`config.mk`:
```
export PLATFORM = asap7
export DESIGN_NAME = mem_port_arbiter
export DESIGN_NICKNAME = d
export VERILOG_FILES = /design/src/rtl/mem_port_arbiter_pkg.sv /design/src/rtl/mem_port_arbiter_age_counter.sv /design/src/rtl/mem_port_arbiter.sv
export SDC_FILE = /design/constraint.sdc
export NUM_CORES = 1
export LEC_CHECK = 0
export BUFFER_PORTS_ARGS = -buffer_cell BUFx2_ASAP7_75t_R
export CAP_MARGIN = 25
export CORE_AREA = 1 1 27.2 27.4
export CORNER = BC
export DETAILED_ROUTE_END_ITERATION = 7
export DIE_AREA = 0 0 28.2 28.4
export PLACE_DENSITY = 0.69
export SLEW_MARGIN = 20
export SYNTH_ARGS = -nofsm -noshare
export SYNTH_HDL_FRONTEND = slang
export SYNTH_SLANG_ARGS = --single-unit
```
`constraint.sdc`:
```
# times in ps, capacitances in fF
create_clock -name clk -period 355 [get_ports clk]
set_clock_uncertainty 10 [all_clocks]
set_input_delay 71 -clock clk [delete_from_list [all_inputs] [get_ports clk]]
set_output_delay 71 -clock clk [all_outputs]
set_load 1 [all_outputs]
```
`src/rtl/mem_port_arbiter_pkg.sv`:
```
// Shared types and arbitration helpers for the unified memory-port arbiter.
// Port indices, priority order and the winner-selection function live here.
package arb_pkg;

  typedef enum logic [1:0] {IDLE, ISSUE, RESP} state_t;

  localparam int NUM_PORTS = 3;
  localparam int PORT_IF   = 0;
  localparam int PORT_MEM  = 1;
  localparam int PORT_VEC  = 2;

  // Priority order, highest first: mem > if > vec
  localparam logic [1:0] PRIO_FIRST  = 2'(PORT_MEM);
  localparam logic [1:0] PRIO_SECOND = 2'(PORT_IF);
  localparam logic [1:0] PRIO_THIRD  = 2'(PORT_VEC);
  localparam logic [5:0] PRIO_ORDER  = {PRIO_THIRD, PRIO_SECOND, PRIO_FIRST};

  typedef struct packed {
    logic       valid;
    logic [1:0] idx;
  } winner_t;

  // Aged requesters form the candidate set when any exist; otherwise all requesters do.
  function automatic winner_t pick_winner(input logic [NUM_PORTS-1:0] req,
                                          input logic [NUM_PORTS-1:0] aged);
    winner_t               w;
    logic [NUM_PORTS-1:0]  cand;
    logic [1:0]            p;
    cand = ((req & aged) != '0) ? (req & aged) : req;
    w.valid = 1'b0;
    w.idx   = PRIO_FIRST;
    for (int i = NUM_PORTS - 1; i >= 0; i--) begin
      p = PRIO_ORDER[2*i +: 2];
      if (cand[p]) begin
        w.valid = 1'b1;
        w.idx   = p;
      end
    end
    return w;
  endfunction

endpackage

```
`src/rtl/mem_port_arbiter_age_counter.sv`:
```
// Per-requester wait counter: counts cycles spent requesting without a grant,
// saturating at limit; aged flags that the requester must be served next.
module age_counter (
  input  logic       clk,
  input  logic       rstn,
  input  logic       inc,
  input  logic       clr,
  input  logic [7:0] limit,
  output logic       aged
);

  logic [7:0] cnt_reg;

  always_ff @(posedge clk) begin
    if (!rstn || clr) begin
      cnt_reg <= 8'd0;
    end else if (inc && (cnt_reg < limit)) begin
      cnt_reg <= cnt_reg + 8'd1;
    end
  end

  assign aged = (cnt_reg == limit);

endmodule

```
`src/rtl/mem_port_arbiter.sv`:
```
// Arbitrates the single memory port between IF, MEM and vector requesters,
// one outstanding transaction at a time, with aging to prevent starvation.
module mem_port_arbiter
  import arb_pkg::*;
#(
  parameter int ADDR_W  = 64,
  parameter int DATA_W  = 64,
  parameter int AGE_MAX = 8
) (
  input  logic                clk,
  input  logic                rstn,

  input  logic                if_req,
  input  logic                if_we,
  input  logic [ADDR_W-1:0]   if_addr,
  input  logic [DATA_W-1:0]   if_wdata,
  input  logic [DATA_W/8-1:0] if_wstrb,
  output logic                if_gnt,
  output logic                if_rvalid,
  output logic [DATA_W-1:0]   if_rdata,
  output logic                if_err,

  input  logic                mem_req,
  input  logic                mem_we,
  input  logic [ADDR_W-1:0]   mem_addr,
  input  logic [DATA_W-1:0]   mem_wdata,
  input  logic [DATA_W/8-1:0] mem_wstrb,
  output logic                mem_gnt,
  output logic                mem_rvalid,
  output logic [DATA_W-1:0]   mem_rdata,
  output logic                mem_err,

  input  logic                vec_req,
  input  logic                vec_we,
  input  logic [ADDR_W-1:0]   vec_addr,
  input  logic [DATA_W-1:0]   vec_wdata,
  input  logic [DATA_W/8-1:0] vec_wstrb,
  output logic                vec_gnt,
  output logic                vec_rvalid,
  output logic [DATA_W-1:0]   vec_rdata,
  output logic                vec_err,

  output logic                m_req,
  output logic                m_we,
  output logic [ADDR_W-1:0]   m_addr,
  output logic [DATA_W-1:0]   m_wdata,
  output logic [DATA_W/8-1:0] m_wstrb,
  input  logic                m_ack,
  input  logic [DATA_W-1:0]   m_rdata,
  input  logic                m_err
);

  localparam int         SW        = DATA_W / 8;
  localparam logic [7:0] AGE_LIMIT = 8'(AGE_MAX);

  logic [NUM_PORTS-1:0] req_vec, gnt_vec, aged_vec, rvalid_vec, err_vec;
  logic                 we_arr    [NUM_PORTS];
  logic [ADDR_W-1:0]    addr_arr  [NUM_PORTS];
  logic [DATA_W-1:0]    wdata_arr [NUM_PORTS];
  logic [SW-1:0]        wstrb_arr [NUM_PORTS];
  logic [DATA_W-1:0]    rdata_arr [NUM_PORTS];

  assign req_vec[PORT_IF]    = if_req;
  assign req_vec[PORT_MEM]   = mem_req;
  assign req_vec[PORT_VEC]   = vec_req;
  assign we_arr[PORT_IF]     = if_we;
  assign we_arr[PORT_MEM]    = mem_we;
  assign we_arr[PORT_VEC]    = vec_we;
  assign addr_arr[PORT_IF]   = if_addr;
  assign addr_arr[PORT_MEM]  = mem_addr;
  assign addr_arr[PORT_VEC]  = vec_addr;
  assign wdata_arr[PORT_IF]  = if_wdata;
  assign wdata_arr[PORT_MEM] = mem_wdata;
  assign wdata_arr[PORT_VEC] = vec_wdata;
  assign wstrb_arr[PORT_IF]  = if_wstrb;
  assign wstrb_arr[PORT_MEM] = mem_wstrb;
  assign wstrb_arr[PORT_VEC] = vec_wstrb;

  state_t              state_reg;
  logic [1:0]          owner_reg;
  logic                m_req_reg, m_we_reg;
  logic [ADDR_W-1:0]   m_addr_reg;
  logic [DATA_W-1:0]   m_wdata_reg;
  logic [SW-1:0]       m_wstrb_reg;
  winner_t             win;
  logic                arb_en, ack_fire;

  assign win      = pick_winner(req_vec, aged_vec);
  assign arb_en   = (state_reg != ISSUE);
  assign ack_fire = (state_reg == ISSUE) && m_ack;

  for (genvar gi = 0; gi < NUM_PORTS; gi++) begin : g_port
    logic              rvalid_reg, err_reg;
    logic [DATA_W-1:0] rdata_reg;
    logic              owner_done;

    assign gnt_vec[gi] = arb_en && win.valid && (win.idx == 2'(gi));
    assign owner_done  = ack_fire && (owner_reg == 2'(gi));

    age_counter u_age (
      .clk   (clk),
      .rstn  (rstn),
      .inc   (req_vec[gi] & ~gnt_vec[gi]),
      .clr   (gnt_vec[gi] | ~req_vec[gi]),
      .limit (AGE_LIMIT),
      .aged  (aged_vec[gi])
    );

    // Response data is held per port so each requester sees only its own results.
    always_ff @(posedge clk) begin
      if (!rstn) begin
        rvalid_reg <= 1'b0;
        err_reg    <= 1'b0;
        rdata_reg  <= '0;
      end else begin
        rvalid_reg <= owner_done;
        if (owner_done) begin
          rdata_reg <= m_rdata;
          err_reg   <= m_err;
        end
      end
    end

    assign rvalid_vec[gi] = rvalid_reg;
    assign err_vec[gi]    = err_reg;
    assign rdata_arr[gi]  = rdata_reg;
  end

  always_ff @(posedge clk) begin
    if (!rstn) begin
      state_reg   <= IDLE;
      owner_reg   <= 2'd0;
      m_req_reg   <= 1'b0;
      m_we_reg    <= 1'b0;
      m_addr_reg  <= '0;
      m_wdata_reg <= '0;
      m_wstrb_reg <= '0;
    end else begin
      case (state_reg)
        IDLE, RESP: begin
          if (win.valid) begin
            state_reg   <= ISSUE;
            owner_reg   <= win.idx;
            m_req_reg   <= 1'b1;
            m_we_reg    <= we_arr[win.idx];
            m_addr_reg  <= addr_arr[win.idx];
            m_wdata_reg <= wdata_arr[win.idx];
            m_wstrb_reg <= wstrb_arr[win.idx];
          end else begin
            state_reg <= IDLE;
          end
        end
        ISSUE: begin
          if (m_ack) begin
            m_req_reg <= 1'b0;
            state_reg <= RESP;
          end
        end
        default: state_reg <= IDLE;
      endcase
    end
  end

  assign m_req   = m_req_reg;
  assign m_we    = m_we_reg;
  assign m_addr  = m_addr_reg;
  assign m_wdata = m_wdata_reg;
  assign m_wstrb = m_wstrb_reg;

  assign if_gnt     = gnt_vec[PORT_IF];
  assign mem_gnt    = gnt_vec[PORT_MEM];
  assign vec_gnt    = gnt_vec[PORT_VEC];
  assign if_rvalid  = rvalid_vec[PORT_IF];
  assign mem_rvalid = rvalid_vec[PORT_MEM];
  assign vec_rvalid = rvalid_vec[PORT_VEC];
  assign if_err     = err_vec[PORT_IF];
  assign mem_err    = err_vec[PORT_MEM];
  assign vec_err    = err_vec[PORT_VEC];
  assign if_rdata   = rdata_arr[PORT_IF];
  assign mem_rdata  = rdata_arr[PORT_MEM];
  assign vec_rdata  = rdata_arr[PORT_VEC];

endmodule

```
==> Word level (Yosys, flattened, before mapping) <==
Index checks and enable logic that the tools add are counted.
{ "word_totals": {"reg_bits": 364, "in_bits": 482, "out_inout_bits": 339, "word_cells": 97} }
{ "classes": {"n_addsub": 3, "order_cmp": 4, "eq_ne": 12, "muxes": 22, "n_bitwise": 14, "n_reduce_logical": 23} }
{ "op_table": {"columns": ["operator", "count"], "rows": [
  ["64-bit binary-select mux with 2-bit select", 2],
  ["64-bit 2-to-1 mux", 4],
  ["8-bit by 1-bit adder with 8-bit output, second input constant", 3],
  ["8-bit by 4-bit equality test with 1-bit output, second input constant", 3],
  ["8-bit by 4-bit less-than comparator with 1-bit output, second input constant", 3],
  ["8-bit binary-select mux with 2-bit select", 1],
  ["8-bit 2-to-1 mux", 2],
  ["3-bit 2-to-1 mux", 4],
  ["1-bit logical AND", 11],
  ["2-bit by 1-bit equality test with 1-bit output, second input constant", 3],
  ["2-bit equality test, second input constant", 3],
  ["2-bit zero test", 3],
  ["1-bit inverter", 6],
  ["1-bit 2-to-1 mux", 5],
  ["2-bit inequality test, second input constant", 2],
  ["2-bit one-hot mux with 2 select lines", 1],
  ["1-bit AND", 3],
  ["3-bit AND", 1],
  ["3-bit >= comparator, second input constant", 1],
  ["1-bit logical OR", 3],
  ["2-bit inverter with 3-bit output", 1],
  ["1-bit bitwise OR", 3],
  ["3-bit AND reduction", 1],
  ["3-bit nonzero test", 1],
  ["8 further kinds", 8]
]} }

==> Logic depth before layout (Yosys ltp) <==
Gate-level depths: netlist (run 1).
{ "logic_depth": {"word_depth": 12, "depth_mapped": 9, "ltp_nobuf": 6} }

==> Modules after synthesis <==
From an unflattened synthesis (run 1), not the netlist that was laid out.
{ "unflattened": {"cells_unflattened": 2093, "area_unflattened_um2": 266.697} }
{ "modules_own_cells": {"columns": ["mod", "instances", "cells_per_inst", "area_each_um2", "seq_area_each_um2"], "rows": [
  ["mem_port_arbiter", 1, 1862, 237.785, 99.144],
  ["age_counter", 3, 77, 9.637, 2.333]
]} }

==> Worst setup path after synthesis (run 1) <==
No wires, ideal clock.
{ "synth_timing": {"kind": "input -> register", "from": "input port vec_req", "to": "register m_addr_reg[36] (netlist: m_addr[36])", "setup_ps": 15.2, "t_arrival_ps": 247.6, "required_ps": 329.8, "path_slack_ps": 82.2, "path_stages": 9, "path_buffers": 3, "path_cell_list": "BUFx3 > AND2x2 > AND5x1 > NOR3x2 > NOR2x1 > BUFx8 > BUFx2 > AO21x1 > AO222x2"} }
{ "synth_between": {"elab_chain_cells": 10, "elab_cells_between_ends": 11, "cone_classes": "mux: 7; bitwise: 2; reduce/logical: 2"} }
{ "synth_lines": {"columns": ["item", "line", "rtl"], "rows": [
  ["from (decl)", "mem_port_arbiter.sv:33", "input logic vec_req,"],
  ["3-bit AND", "mem_port_arbiter_pkg.sv:29", "cand = ((req & aged) != '0) ? (req & aged) : req;"],
  ["3-bit nonzero test", "mem_port_arbiter_pkg.sv:29", null],
  ["3-bit 2-to-1 mux (*)", "mem_port_arbiter_pkg.sv:29", null],
  ["3-bit 2-to-1 mux (2 in series)", "mem_port_arbiter_pkg.sv:34", "if (cand[p]) begin"],
  ["3-bit 2-to-1 mux (*)", "mem_port_arbiter_pkg.sv:34", null],
  ["2-bit inverter with 3-bit output (not written as such)", "mem_port_arbiter.sv:146", "m_addr_reg <= addr_arr[win.idx];"],
  ["64-bit binary-select mux with 2-bit select", "mem_port_arbiter.sv:146", null],
  ["64-bit 2-to-1 mux (not written as such) (2 in series)", "mem_port_arbiter.sv:146", null],
  ["to (signal assigned)", "mem_port_arbiter.sv:146", null],
  ["to (decl)", "mem_port_arbiter.sv:82", "logic [ADDR_W-1:0] m_addr_reg;"]
]} }
Mark *: on every way between the ends. The rest lies on a longest branch, timed or not. The select of a mux whose other input is x is not followed.
A chain may end at the register's enable or synchronous reset.

==> Final worst setup path (run 1) <==
{ "layout_timing": {"from": "register g_port[1].u_age.cnt_reg[5]", "to": "output port if_gnt"} }
{ "layout_between": {"elab_chain_cells": 9, "elab_cells_between_ends": 10, "cone_classes": "eq/ne: 1; mux: 4; bitwise: 1; reduce/logical: 4"} }
{ "layout_lines": {"columns": ["item", "line", "rtl"], "rows": [
  ["from (decl)", "mem_port_arbiter_age_counter.sv:12", "logic [7:0] cnt_reg;"],
  ["from (signal assigned)", "mem_port_arbiter_age_counter.sv:18", "cnt_reg <= cnt_reg + 8'd1;"],
  ["8-bit by 4-bit equality test with 1-bit output (*)", "mem_port_arbiter_age_counter.sv:22", "assign aged = (cnt_reg == limit);"],
  ["3-bit AND (*)", "mem_port_arbiter_pkg.sv:29", null],
  ["3-bit nonzero test", "mem_port_arbiter_pkg.sv:29", null],
  ["3-bit 2-to-1 mux (*)", "mem_port_arbiter_pkg.sv:29", null],
  ["3-bit 2-to-1 mux (2 in series)", "mem_port_arbiter_pkg.sv:34", null],
  ["3-bit 2-to-1 mux (*)", "mem_port_arbiter_pkg.sv:34", null],
  ["2-bit zero test or 1-bit logical AND (tied branches)", "mem_port_arbiter.sv:97", "assign gnt_vec[gi] = arb_en && win.valid && (win.idx == 2'(gi));"],
  ["1-bit logical AND (*)", "mem_port_arbiter.sv:97", null],
  ["to (decl)", "mem_port_arbiter.sv:18", "output logic if_gnt,"]
]} }
Mark *: on every way between the ends. The rest lies on a longest branch, timed or not.

==> results of run 1 <==
power groups by stage:
stage	clock network, mW	registers, mW	logic (mW)
floorplan	0	1.76	0.475
global placement	0	1.76	0.740
detailed placement	0	1.76	0.746
CTS	1.29	1.71	0.766
global route	1.33	1.71	0.796
finish	1.28	1.71	0.771
per-layer routing:
layer,GRT usage (%),part of all wire (%)
M7,0,0
M2,24.5,30
M4,6.95,16
M3,24.2,44
M5,6.34,9.5
M6,0.230,0.30
layout make-up:
| type | count | area share [%] |
|---|---|---|
| repair buffers | 921 | 22.4 |
| inverters | 352 | 4.99 |
| clock buffers | 29 | 2.68 |
| clock inverters | 8 | 0.354 |
| flip-flops and latches | 364 | 34.4 |
| multi-input cells | 910 | 32.9 |
| well taps | 243 | 2.30 |
how the worst max path moves through the flow:
stage / startpoint / end
global route: g_port[1].u_age.cnt_reg[5] / if_gnt
detailed placement: vec_req / m_wdata[50]
floorplan: vec_req / m_addr[36]
global placement: vec_req / m_addr[3]
finish: g_port[1].u_age.cnt_reg[5] / if_gnt
CTS: g_port[1].u_age.cnt_reg[5] / if_gnt
placed cells by master (no fill, tap or decap), types with 17 or more instances in the layout:
cell type | Yosys | layout
OA21x2 | 142 | 142
AO222x2 | 134 | 134
BUFx16f | 0 | 18
AO21x1 | 274 | 274
BUFx6f | 16 | 17
DFFHQNx1 | 364 | 364
NOR2x1 | 19 | 18
NAND2x1 | 76 | 76
INVx1 | 352 | 351
BUFx2 | 117 | 882
BUFx3 | 25 | 22
OA211x2 | 196 | 196
critical path: stages, from the launching register on:
cell and delay, ps:
DFFHQNx1 42, AND4x1 29, AND5x2 46, OR2x2 25, AO21x1 19, INVx1 8, BUFx2 15
metrics by stage:
stage	total power, mW	hold WS [ps]
2_1_floorplan	2.24	25.0
3_3_place_gp	2.50	26.1
3_5_place_dp	2.51	26.0
4_1_cts	3.77	0.133
5_1_grt	3.84	0.332
6_report	3.77	4.74
timing repair:
| action | in CTS | in global routing |
|---|---|---|
| endpoints found under the setup margin | 1 | 0 |
| endpoints found under the hold margin | 62 | 0 |
| setup buffers | 0 | 0 |
| hold buffers | 62 | 0 |
kinds of logic after synthesis:
kind of cell	count (synthesis)	share of synthesized area (%)
compound gates	758	36.3
buf+inv	525	12.8
flops	364	44.7
simple gates	147	5.95
xor+xnor	5	0.337
==> qor.csv, run 1 <==
metric,value,unit
status,"finished, final reports clean",
p_seq_share,45.4,%
dr.pass1.iters,4,
vias,21900,
grt_pass1_vias,20000,
fmax,2880,MHz
synthTopCellsByArea,"DFFHQNx1, AO21x1, AO222x2",
timing.rr.start,g_port[0].u_age.cnt_reg[4],
yosysMostFrequentCell,DFFHQNx1,
port_buffers,820,
r2r_setup_slack,30,ps
start_util,34.7,%
fin_crit,347,ps
max-cap-violations,0,
tns,0,ps
m3_length,3940,µm
cp-end-kind,output port,
place_congestion,0.640,
wl_m2,2710,µm
die_h,28.4,µm
grt_pass1_wl,12500,µm
n_antenna_cell,0,
core_area,685,µm²
nets,3052,
tightest_slew,281,ps
drt_iter0_markers,658,
area_delta_synth_final,29.8,%
synth_cell_types,34,
cts_tree,done,
dpl.hpwl,6890,µm
cts_resized,0,
vias_per_cell,7.75,
die_area,801,µm²
power.density,12200,nW/µm²
synth_warnings,1,
p_sw,0.985,mW
place_inst,2728,
worstHoldStart,vec_addr[15],
setup_violations,0,
fillerInstances,3296,
row_count,97,
synth-seq-area-share,44.7,%
io-pin-count,821,
p_int,2.78,mW
stdcell_area,309,µm²
synthFlopType,DFFHQNx1,
min_period_over_period,97.8,%
min_to,m_addr[15],
grt_start_max_net_pins,119,
worstPathMaxFanout,17,
synthTopCellsByCount,"DFFHQNx1, INVx1, AO21x1",
place_ws,33.1,ps
irDropWorstVdd,6.15,mV
antenna_left,0,
numCtsBuffers,21,
gr-total-overflow,0,
final_cells,2827,
netlist_area,238,µm²
p_leak,195,nW
hold_class,in2reg,
clock-sinks,364,
clk_pin_slew,19,ps
syn_area_per_cell,0.132,µm²
slew_headroom,12.3,%
placed_area,295,µm²
power_frac_clock,34.1,%
critPathRequiredTime,274,ps
drive_gt1_share,56.8,%
yosys.area.top_type,DFFHQNx1,
wl_per_cell,3.16,µm
comb_power_share,20.5,%
path_class,reg2out,
worstHoldPathCells,2,
final_max_slew_viol_count,0,
syn_nets,2281,
async_flop_share,0,%
final-hold-violation-count,0,
drt_wl_total,8940,µm
ys_ff_latch,364,
yosys.area.top_type_share,44.7,%
worstPathArrival,266,ps
seq_area,106,µm²
rsz0062_at_grt,no,
clkLatencyLatePin,76,ps
synthCells,1799,
drc,0,
final_util,45.1,%
start_kind,flop,
r2r-end,m_addr[3],
netSwitchingFraction,26.2,%
cts.path.max_buffers,3,
clock-root-buffer,BUFx8,
die_w,28.2,µm
gr-usage-all-layers,12.6,%
r2r_cells,7,
multi_input_area,102,µm²
htreeDepth,1,
fin_ws,7.76,ps
wl_m4,1410,µm
Note: power is estimated with default switching activity, not from simulation.
==> run 2: changes to the inputs <==
--- a/config.mk
+++ b/config.mk
@@ -7,11 +7,11 @@
 export LEC_CHECK = 0
 export BUFFER_PORTS_ARGS = -buffer_cell BUFx2_ASAP7_75t_R
 export CAP_MARGIN = 25
-export CORE_AREA = 1 1 27.2 27.4
+export CORE_AREA = 1 1 27 27.2
 export CORNER = BC
 export DETAILED_ROUTE_END_ITERATION = 7
-export DIE_AREA = 0 0 28.2 28.4
-export PLACE_DENSITY = 0.69
+export DIE_AREA = 0 0 28 28.2
+export PLACE_DENSITY = 0.72
 export SLEW_MARGIN = 20
 export SYNTH_ARGS = -nofsm -noshare
 export SYNTH_HDL_FRONTEND = slang
==> constraint.sdc (replaced) <==
# times in ps, capacitances in fF
create_clock -name clk -period 290 [get_ports clk]
set_clock_uncertainty 10 [all_clocks]
set_input_delay 58 -clock clk [delete_from_list [all_inputs] [get_ports clk]]
set_output_delay 58 -clock clk [all_outputs]
set_load 1 [all_outputs]
==> run 2 against run 1 <==
- the run now ends with setup timing unresolved
- sequential power grew 22%
- first-iteration DRC count grew 2.3%
- global-route usage grew 0.91 points
- count of clock-buffer cells in the layout grew 3
- combinational power grew 36%
- critical endpoint is now m_addr[26]
==> qor.csv, run 2 (same netlist as run 1, synthesis figures left out) <==
metric,value,unit,change
status,"complete, but fails checks",,"was finished, final reports clean"
violations,setup timing,,
die_w,28,µm,was 28.2 µm
r2r_cells,11,,was 7
drt_iter0_markers,673,,was 658
final_cells,3116,,was 2827
cpMostUsedCell,BUFx6f,,
numCtsBuffers,21,,unchanged
critPathTopFamily,simple AND/OR/NAND/NOR gates,,unchanged
cp-end-kind,flop,,was output port
min_period_over_period,104,%,
grt_pass1_vias,21500,,was 20000
crit_path_max_incr_delay,41,ps,was 46 ps
die_area,790,µm²,was 801 µm²
row_count,96,,was 97
drc,0,,unchanged
wl_per_cell,2.98,µm,was 3.16 µm
p_seq_share,45.1,%,was 45.4%
gr-usage-all-layers,13.5,%,was 12.6%
htreeDepth,1,,unchanged
grt_pass1_wl,13300,µm,was 12500 µm
p_sw,1.23,mW,was 0.985 mW
vias_per_cell,7.57,,was 7.75
slew_headroom,40.5,%,was 12.3%
hold_class,in2reg,,unchanged
clk_pin_slew,19,ps,about the same
critPathRequiredTime,346,ps,was 274 ps
cpMaxStageDelayCell,DFFHQNx1,,was AND5x2
n_antenna_cell,0,,unchanged
dr.pass1.iters,6,,was 4
min_to,m_addr[33],,was m_addr[15]
nets,3342,,was 3052
grt_start_max_net_pins,82,,was 119
placed_area,297,µm²,was 295 µm²
cp_cell_sequence,"AND4x1, BUFx3, AND5x1, NOR3x2, BUFx6f, NOR2x2, BUFx6f, BUFx6f, AO21x1, BUFx2, AO21x1",,"was AND4x1, AND5x2, OR2x2, AO21x1, INVx1, BUFx2"
final_util,49.2,%,was 45.1%
io-pin-count,821,,unchanged
whs,3.62,ps,was 4.74 ps
worstPathArrival,358,ps,was 266 ps
die_h,28.2,µm,was 28.4 µm
fin_ws,-12.0,ps,was 7.76 ps
stdcell_area,331,µm²,was 309 µm²
path_class,reg2reg,,was reg2out
cts.path.max_buffers,3,,unchanged
antenna_left,0,,unchanged
fmax,3310,MHz,
final_cell_mix,"BUFx2, DFFHQNx1, INVx1",,unchanged
max-cap-violations,0,,unchanged
drive_gt1_share,61.4,%,was 56.8%
place_congestion,0.638,,was 0.640
path_buf_inv,5,,was 2
drt_wl_total,9300,µm,was 8940 µm
cts_tree,done,,unchanged
power_frac_clock,32.4,%,was 34.1%
area_delta_synth_final,39.3,%,was 29.8%
p_int,3.42,mW,was 2.78 mW
netSwitchingFraction,26.5,%,was 26.2%
start_kind,flop,,unchanged
setup_violations,108,,was 0
comb_power_share,22.5,%,was 20.5%
rsz0062_at_grt,yes,,was no
clkLatencyLatePin,76,ps,about the same
timing.rr.start,g_port[2].u_age.cnt_reg[5],,was g_port[0].u_age.cnt_reg[4]
dpl.hpwl,7200,µm,was 6890 µm
clock-root-buffer,BUFx8,,unchanged
final_common_cell,BUFx2,,unchanged
final-hold-violation-count,0,,unchanged
fillerInstances,3157,,was 3296
place_inst,2749,,was 2728
port_buffers,820,,unchanged
fin_total_pwr,4.64,mW,was 3.77 mW
worstHoldPathCells,3,,was 2
p_leak,212,nW,was 195 nW
vias,23600,,was 21900
fin_crit,302,ps,
r2r_setup_slack,-12,ps,was 30 ps
core_area,673,µm²,was 685 µm²
worstPathMaxFanout,24,,was 17
worstHoldStart,vec_addr[33],,was vec_addr[15]
irDropWorstVdd,6.55,mV,was 6.15 mV
clock-sinks,364,,unchanged
r2r-end,m_addr[26],,was m_addr[3]
start_util,35.3,%,was 34.7%
gr-total-overflow,0,,unchanged
tightest_slew,191,ps,was 281 ps
final_max_slew_viol_count,0,,unchanged
power.density,14000,nW/µm²,was 12200 nW/µm²
==> run 2: cell types whose count changed in the layout (fill, tap and decap cells not counted), moves of 2 or more <==
cell    before   now
BUFx4f       3     6
BUFx24       4     1
INVx5        3     0
BUFx2      882  1128
INVx1      351   349
BUFx3       22    52
BUFx12       1     4
BUFx6f      17    30
==> run 2: cell type report <==
| type | instances | area [µm²] | share of cell area (%) |
|---|---|---|---|
| Inverter | 352 | 15.5 | 4.67 |
| Clock buffer | 32 | 7.87 | 2.38 |
| Tap cell | 241 | 7.03 | 2.12 |
| Clock inverter | 6 | 0.977 | 0.295 |
| Timing Repair Buffer | 1211 | 91.9 | 27.8 |
| Sequential cell | 364 | 106 | 32.1 |
| Multi-Input combinational cell | 910 | 102 | 30.7 |
==> run 2: per-stage QoR <==
stage | setup WS [ps] | setup TNS (ps)
CTS | -18.9 | -75.6
global route | -16.8 | -757
floorplan | 30.2 | 0
detailed placement | 0.825 | 0
finish | -12.0 | -415
global placement | 4.65 | 0
==> run 2: power by group through the flow <==
stage | combinational, mW | clock [mW] | sequential (mW)
global route | 1.08 | 1.56 | 2.10
CTS | 1.03 | 1.51 | 2.10
floorplan | 0.582 | 0 | 2.16
global placement | 0.920 | 0 | 2.16
finish | 1.05 | 1.50 | 2.09
detailed placement | 0.927 | 0 | 2.16
==> run 2: worst reg2reg max path, delay by kind of cell (launching register included) <==
family / cells / stage delay, ps
simple gates: 4 / 118
flops: 1 / 41
buf+inv: 5 / 91
compound gates: 2 / 32
==> run 2: worst max path at each step <==
stage | depth (start not counted) | to | slack (ps) | start
after CTS | 6 | if_gnt | -19 | g_port[2].u_age.cnt_reg[5]
after floorplan | 9 | m_addr[36] | 30 | vec_req
after global routing | 6 | if_gnt | -17 | g_port[2].u_age.cnt_reg[4]
after detailed placement | 9 | m_addr[1] | 0.8 | vec_req
final | 11 | m_addr[26] | -12 | g_port[2].u_age.cnt_reg[5]
after global placement | 10 | m_addr[63] | 5 | vec_req
==> run 2: repair_timing <==
| action | CTS | global route |
|---|---|---|
| pin swaps | 11 | 6 |
| hold buffers | 307 | 1 |
| endpoints found under the setup margin | 3 | 130 |
| resized for setup | 12 | 4 |
| setup buffers | 17 | 4 |
| endpoints found under the hold margin | 334 | 1 |
==> run 2: per-layer routing <==
| metal | wire [µm] | global-route usage [%] | up-vias |
|---|---|---|---|
| M7 | 0 | 0 | - |
| M6 | 2 | 0 | 0 |
| M5 | 726 | 5.76 | 6 |
| M4 | 1560 | 7.62 | 605 |
| M3 | 4130 | 25.8 | 2489 |
| M2 | 2880 | 27.3 | 12100 |
| M1 | - | - | 8417 |
==> run 3: changes to the inputs <==
--- a/config.mk
+++ b/config.mk
@@ -7,12 +7,15 @@
 export LEC_CHECK = 0
 export BUFFER_PORTS_ARGS = -buffer_cell BUFx2_ASAP7_75t_R
 export CAP_MARGIN = 25
-export CORE_AREA = 1 1 27 27.2
+export CORE_AREA = 1 1 27.5 27.7
 export CORNER = BC
 export DETAILED_ROUTE_END_ITERATION = 7
-export DIE_AREA = 0 0 28 28.2
-export PLACE_DENSITY = 0.72
+export DIE_AREA = 0 0 28.5 28.7
+export HOLD_SLACK_MARGIN = 5.0
+export PLACE_DENSITY = 0.75
 export SLEW_MARGIN = 20
 export SYNTH_ARGS = -nofsm -noshare
 export SYNTH_HDL_FRONTEND = slang
+export SYNTH_HIERARCHICAL = 1
+export SYNTH_MINIMUM_KEEP_SIZE = 0
 export SYNTH_SLANG_ARGS = --single-unit
==> run 3 against run 2 <==
- the run still ends with setup timing unresolved
- first-iteration DRC count increased by 29%
- count of clock-buffer cells in the layout increased by 1
- cell area increased by 13%
- critical path depth decreased by 3
- total power increased by 0.90%
- sequential share of layout area decreased by 3.6 points
- utilization increased by 4.1 points
- area after synthesis increased by 12%
- via count increased by 12%
- synthesized cell count increased by 16%
==> qor.csv, run 3 <==
metric,value,unit,change
status,"complete, but fails checks",,unchanged
violations,setup timing,,unchanged
worstHoldStart,m_rdata[62],,was vec_addr[33]
placed_area,328,µm²,was 297 µm²
die_area,818,µm²,was 790 µm²
cts_tree,done,,unchanged
drive_gt1_share,54.2,%,was 61.4%
rsz0062_at_grt,yes,,unchanged
gr-usage-all-layers,13.0,%,was 13.5%
irDropWorstVdd,10.7,mV,was 6.55 mV
crit_path_max_incr_delay,45,ps,was 41 ps
synthTopCellsByCount,"INVx1, DFFHQNx1, NAND2x1",,"was DFFHQNx1, INVx1, AO21x1"
timing.rr.start,g_port[1].u_age/cnt_reg[6],,was g_port[2].u_age.cnt_reg[5]
final_max_slew_viol_count,0,,unchanged
clkLatencyLatePin,73,ps,was 76 ps
synth_warnings,35,,was 1
clock-root-buffer,BUFx8,,unchanged
startpoint,g_port[1].u_age/cnt_reg[6],,was g_port[2].u_age.cnt_reg[5]
yosys.area.top_type,DFFHQNx1,,unchanged
min_period_over_period,114,%,was 104%
cp_cell_sequence,"XOR2x1, AND5x2, AND2x4, OA21x2, NOR3x2, BUFx6f, AND2x4, BUFx6f",,"was AND4x1, BUFx3, AND5x1, NOR3x2, BUFx6f, NOR2x2, BUFx6f, BUFx6f, AO21x1, BUFx2, AO21x1"
drt_wl_total,9610,µm,was 9300 µm
final-hold-violation-count,0,,unchanged
cts.path.max_buffers,3,,unchanged
die_w,28.5,µm,was 28 µm
grt_pass1_vias,23200,,was 21500
hold_class,in2reg,,unchanged
p_leak,244,nW,was 212 nW
core_area,700,µm²,was 673 µm²
htreeDepth,1,,unchanged
worstPathArrival,262,ps,was 358 ps
yosys.area.top_type_share,39.8,%,was 44.7%
ys_ff_latch,364,,unchanged
async_flop_share,0,%,unchanged
netlist_area,267,µm²,was 238 µm²
synth_cell_types,42,,was 34
drc,0,,unchanged
die_h,28.7,µm,was 28.2 µm
cpMaxStageDelayCell,DFFHQNx2,,was DFFHQNx1
stdcell_area,373,µm²,was 331 µm²
n_antenna_cell,0,,unchanged
max-cap-violations,0,,unchanged
worstPathMaxFanout,6,,was 24
row_count,98,,was 96
syn_area_per_cell,0.127,µm²,was 0.132 µm²
grt_pass1_wl,13500,µm,was 13300 µm
synthFlopType,DFFHQNx1,,unchanged
clk_pin_slew,17,ps,was 19 ps
place_ws,-5.43,ps,was 0.825 ps
start_kind,flop,,unchanged
synthCells,2093,,was 1799
tightest_slew,224,ps,was 191 ps
clock-sinks,364,,unchanged
area_delta_synth_final,40.0,%,was 39.3%
setup_violations,153,,was 108
power.density,12600,nW/µm²,was 14000 nW/µm²
synthTopCellsByArea,"DFFHQNx1, OA211x2, AO221x1",,"was DFFHQNx1, AO21x1, AO222x2"
vias_per_cell,7.34,,was 7.57
fin_crit,330,ps,was 302 ps
fin_ws,-39.8,ps,was -12.0 ps
grt_start_max_net_pins,107,,was 82
wl_per_cell,2.68,µm,was 2.98 µm
dr.pass1.iters,5,,was 6
dpl.hpwl,7040,µm,was 7200 µm
whs,8.52,ps,was 3.62 ps
numCtsBuffers,20,,was 21
place_congestion,0.644,,was 0.638
final_common_cell,BUFx2,,unchanged
synth-seq-area-share,39.8,%,was 44.7%
gr-total-overflow,0,,unchanged
critPathRequiredTime,222,ps,was 346 ps
cp-end-kind,output port,,was flop
vias,26300,,was 23600
antenna_left,0,,unchanged
final_cell_mix,"BUFx2, INVx1, DFFHQNx1",,"was BUFx2, DFFHQNx1, INVx1"
slew_headroom,29.9,%,was 40.5%
nets,3809,,was 3342
path_class,reg2out,,was reg2reg
port_buffers,820,,unchanged
fmax,3030,MHz,was 3310 MHz
io-pin-count,821,,unchanged
yosysMostFrequentCell,INVx1,,was DFFHQNx1
drt_iter0_markers,869,,was 673
start_util,38.1,%,was 35.3%
## run 3: changes by cell type after synthesis, moves of 14 or more
cell,change
NAND2x1,+137
AO222x2,-134
AO221x1,+138
BUFx6f,+14
AO21x1,-251
AO32x1,+135
AND3x1,+137
OR2x2,+133
OA21x2,-132
INVx1,+20
## run 3: where the power goes
group          internal [mW]  switching (mW)
logic                  0.603           0.474
registers               2.06          0.0528
clock network          0.780           0.715
## run 3: worst paths after layout
| check | to | slack [ps] | cells past startpoint |
|---|---|---|---|
| setup / recovery | vec_gnt | -40 | 8 |
| hold / removal | mem_rdata[62] | 9 | 3 |
| setup reg to reg | m_wdata[45] | -26 | 14 |
| hold reg to reg | if_rvalid | 32 | 1 |
## run 3: cells by family after synthesis
group / synth area share (%)
DFF: 39.8
other: 0.0328
AOI/OAI and AO/OA: 24.9
buffers and inverters: 13.3
xor gates and xnor gates: 1.69
and+or+nand+nor: 20.2
adders and majority gates: 0.148
## run 3: what timing repair did
action                                 4_1_cts  5_1_grt
endpoints found under the hold margin      321       25
setup endpoints to repair                   48      153
pin swaps                                    8       31
setup buffers                                4       23
resized for setup                           18       96
hold buffers                               361       16
cloned                                       0       20
## run 3: per-stage QoR
step                      TNS, ps  utilization [%]  instances  total power [mW]
after floorplan              -130                -       2160              2.73
after global placement      -8.96             46.8       3127              3.07
after detailed placement    -14.5             46.8       3127              3.08
after CTS                    -193             52.0       3527              4.64
after global routing        -2882             53.3       3586              4.78
final                       -1763             53.3       3586              4.69
## run 3: worst max-delay path: cells and delay by family (launching register included)
family | cells | cell delay, ps
AO/OA/AOI/OAI | 1 | 21
XOR/XNOR | 1 | 18
buffers and inverters | 2 | 26
flip-flops | 1 | 45
AND/OR/NAND/NOR | 4 | 74
## run 3: final cells by class
| type | count | area [µm²] |
|---|---|---|
| Clock inverter | 2 | 0.656 |
| Sequential cell | 364 | 106 |
| Multi-Input combinational cell | 1161 | 126 |
| Inverter | 376 | 16.5 |
| Clock buffer | 33 | 7.98 |
| Fill cell | 3218 | 327 |
| Tap cell | 246 | 7.17 |
| Timing Repair Buffer | 1335 | 105 |
| Tie cell | 69 | 3.02 |
## run 3: per-layer routing
| layer | wire (µm) | global-route usage [%] | vias to the layer above |
|---|---|---|---|
| M7 | 2 | 0 | - |
| M6 | 0 | 0 | 2 |
| M5 | 765 | 5.89 | 12 |
| M4 | 1560 | 6.01 | 640 |
| M3 | 4370 | 24.9 | 2716 |
| M2 | 2910 | 27.2 | 13300 |
| M1 | - | - | 9635 |
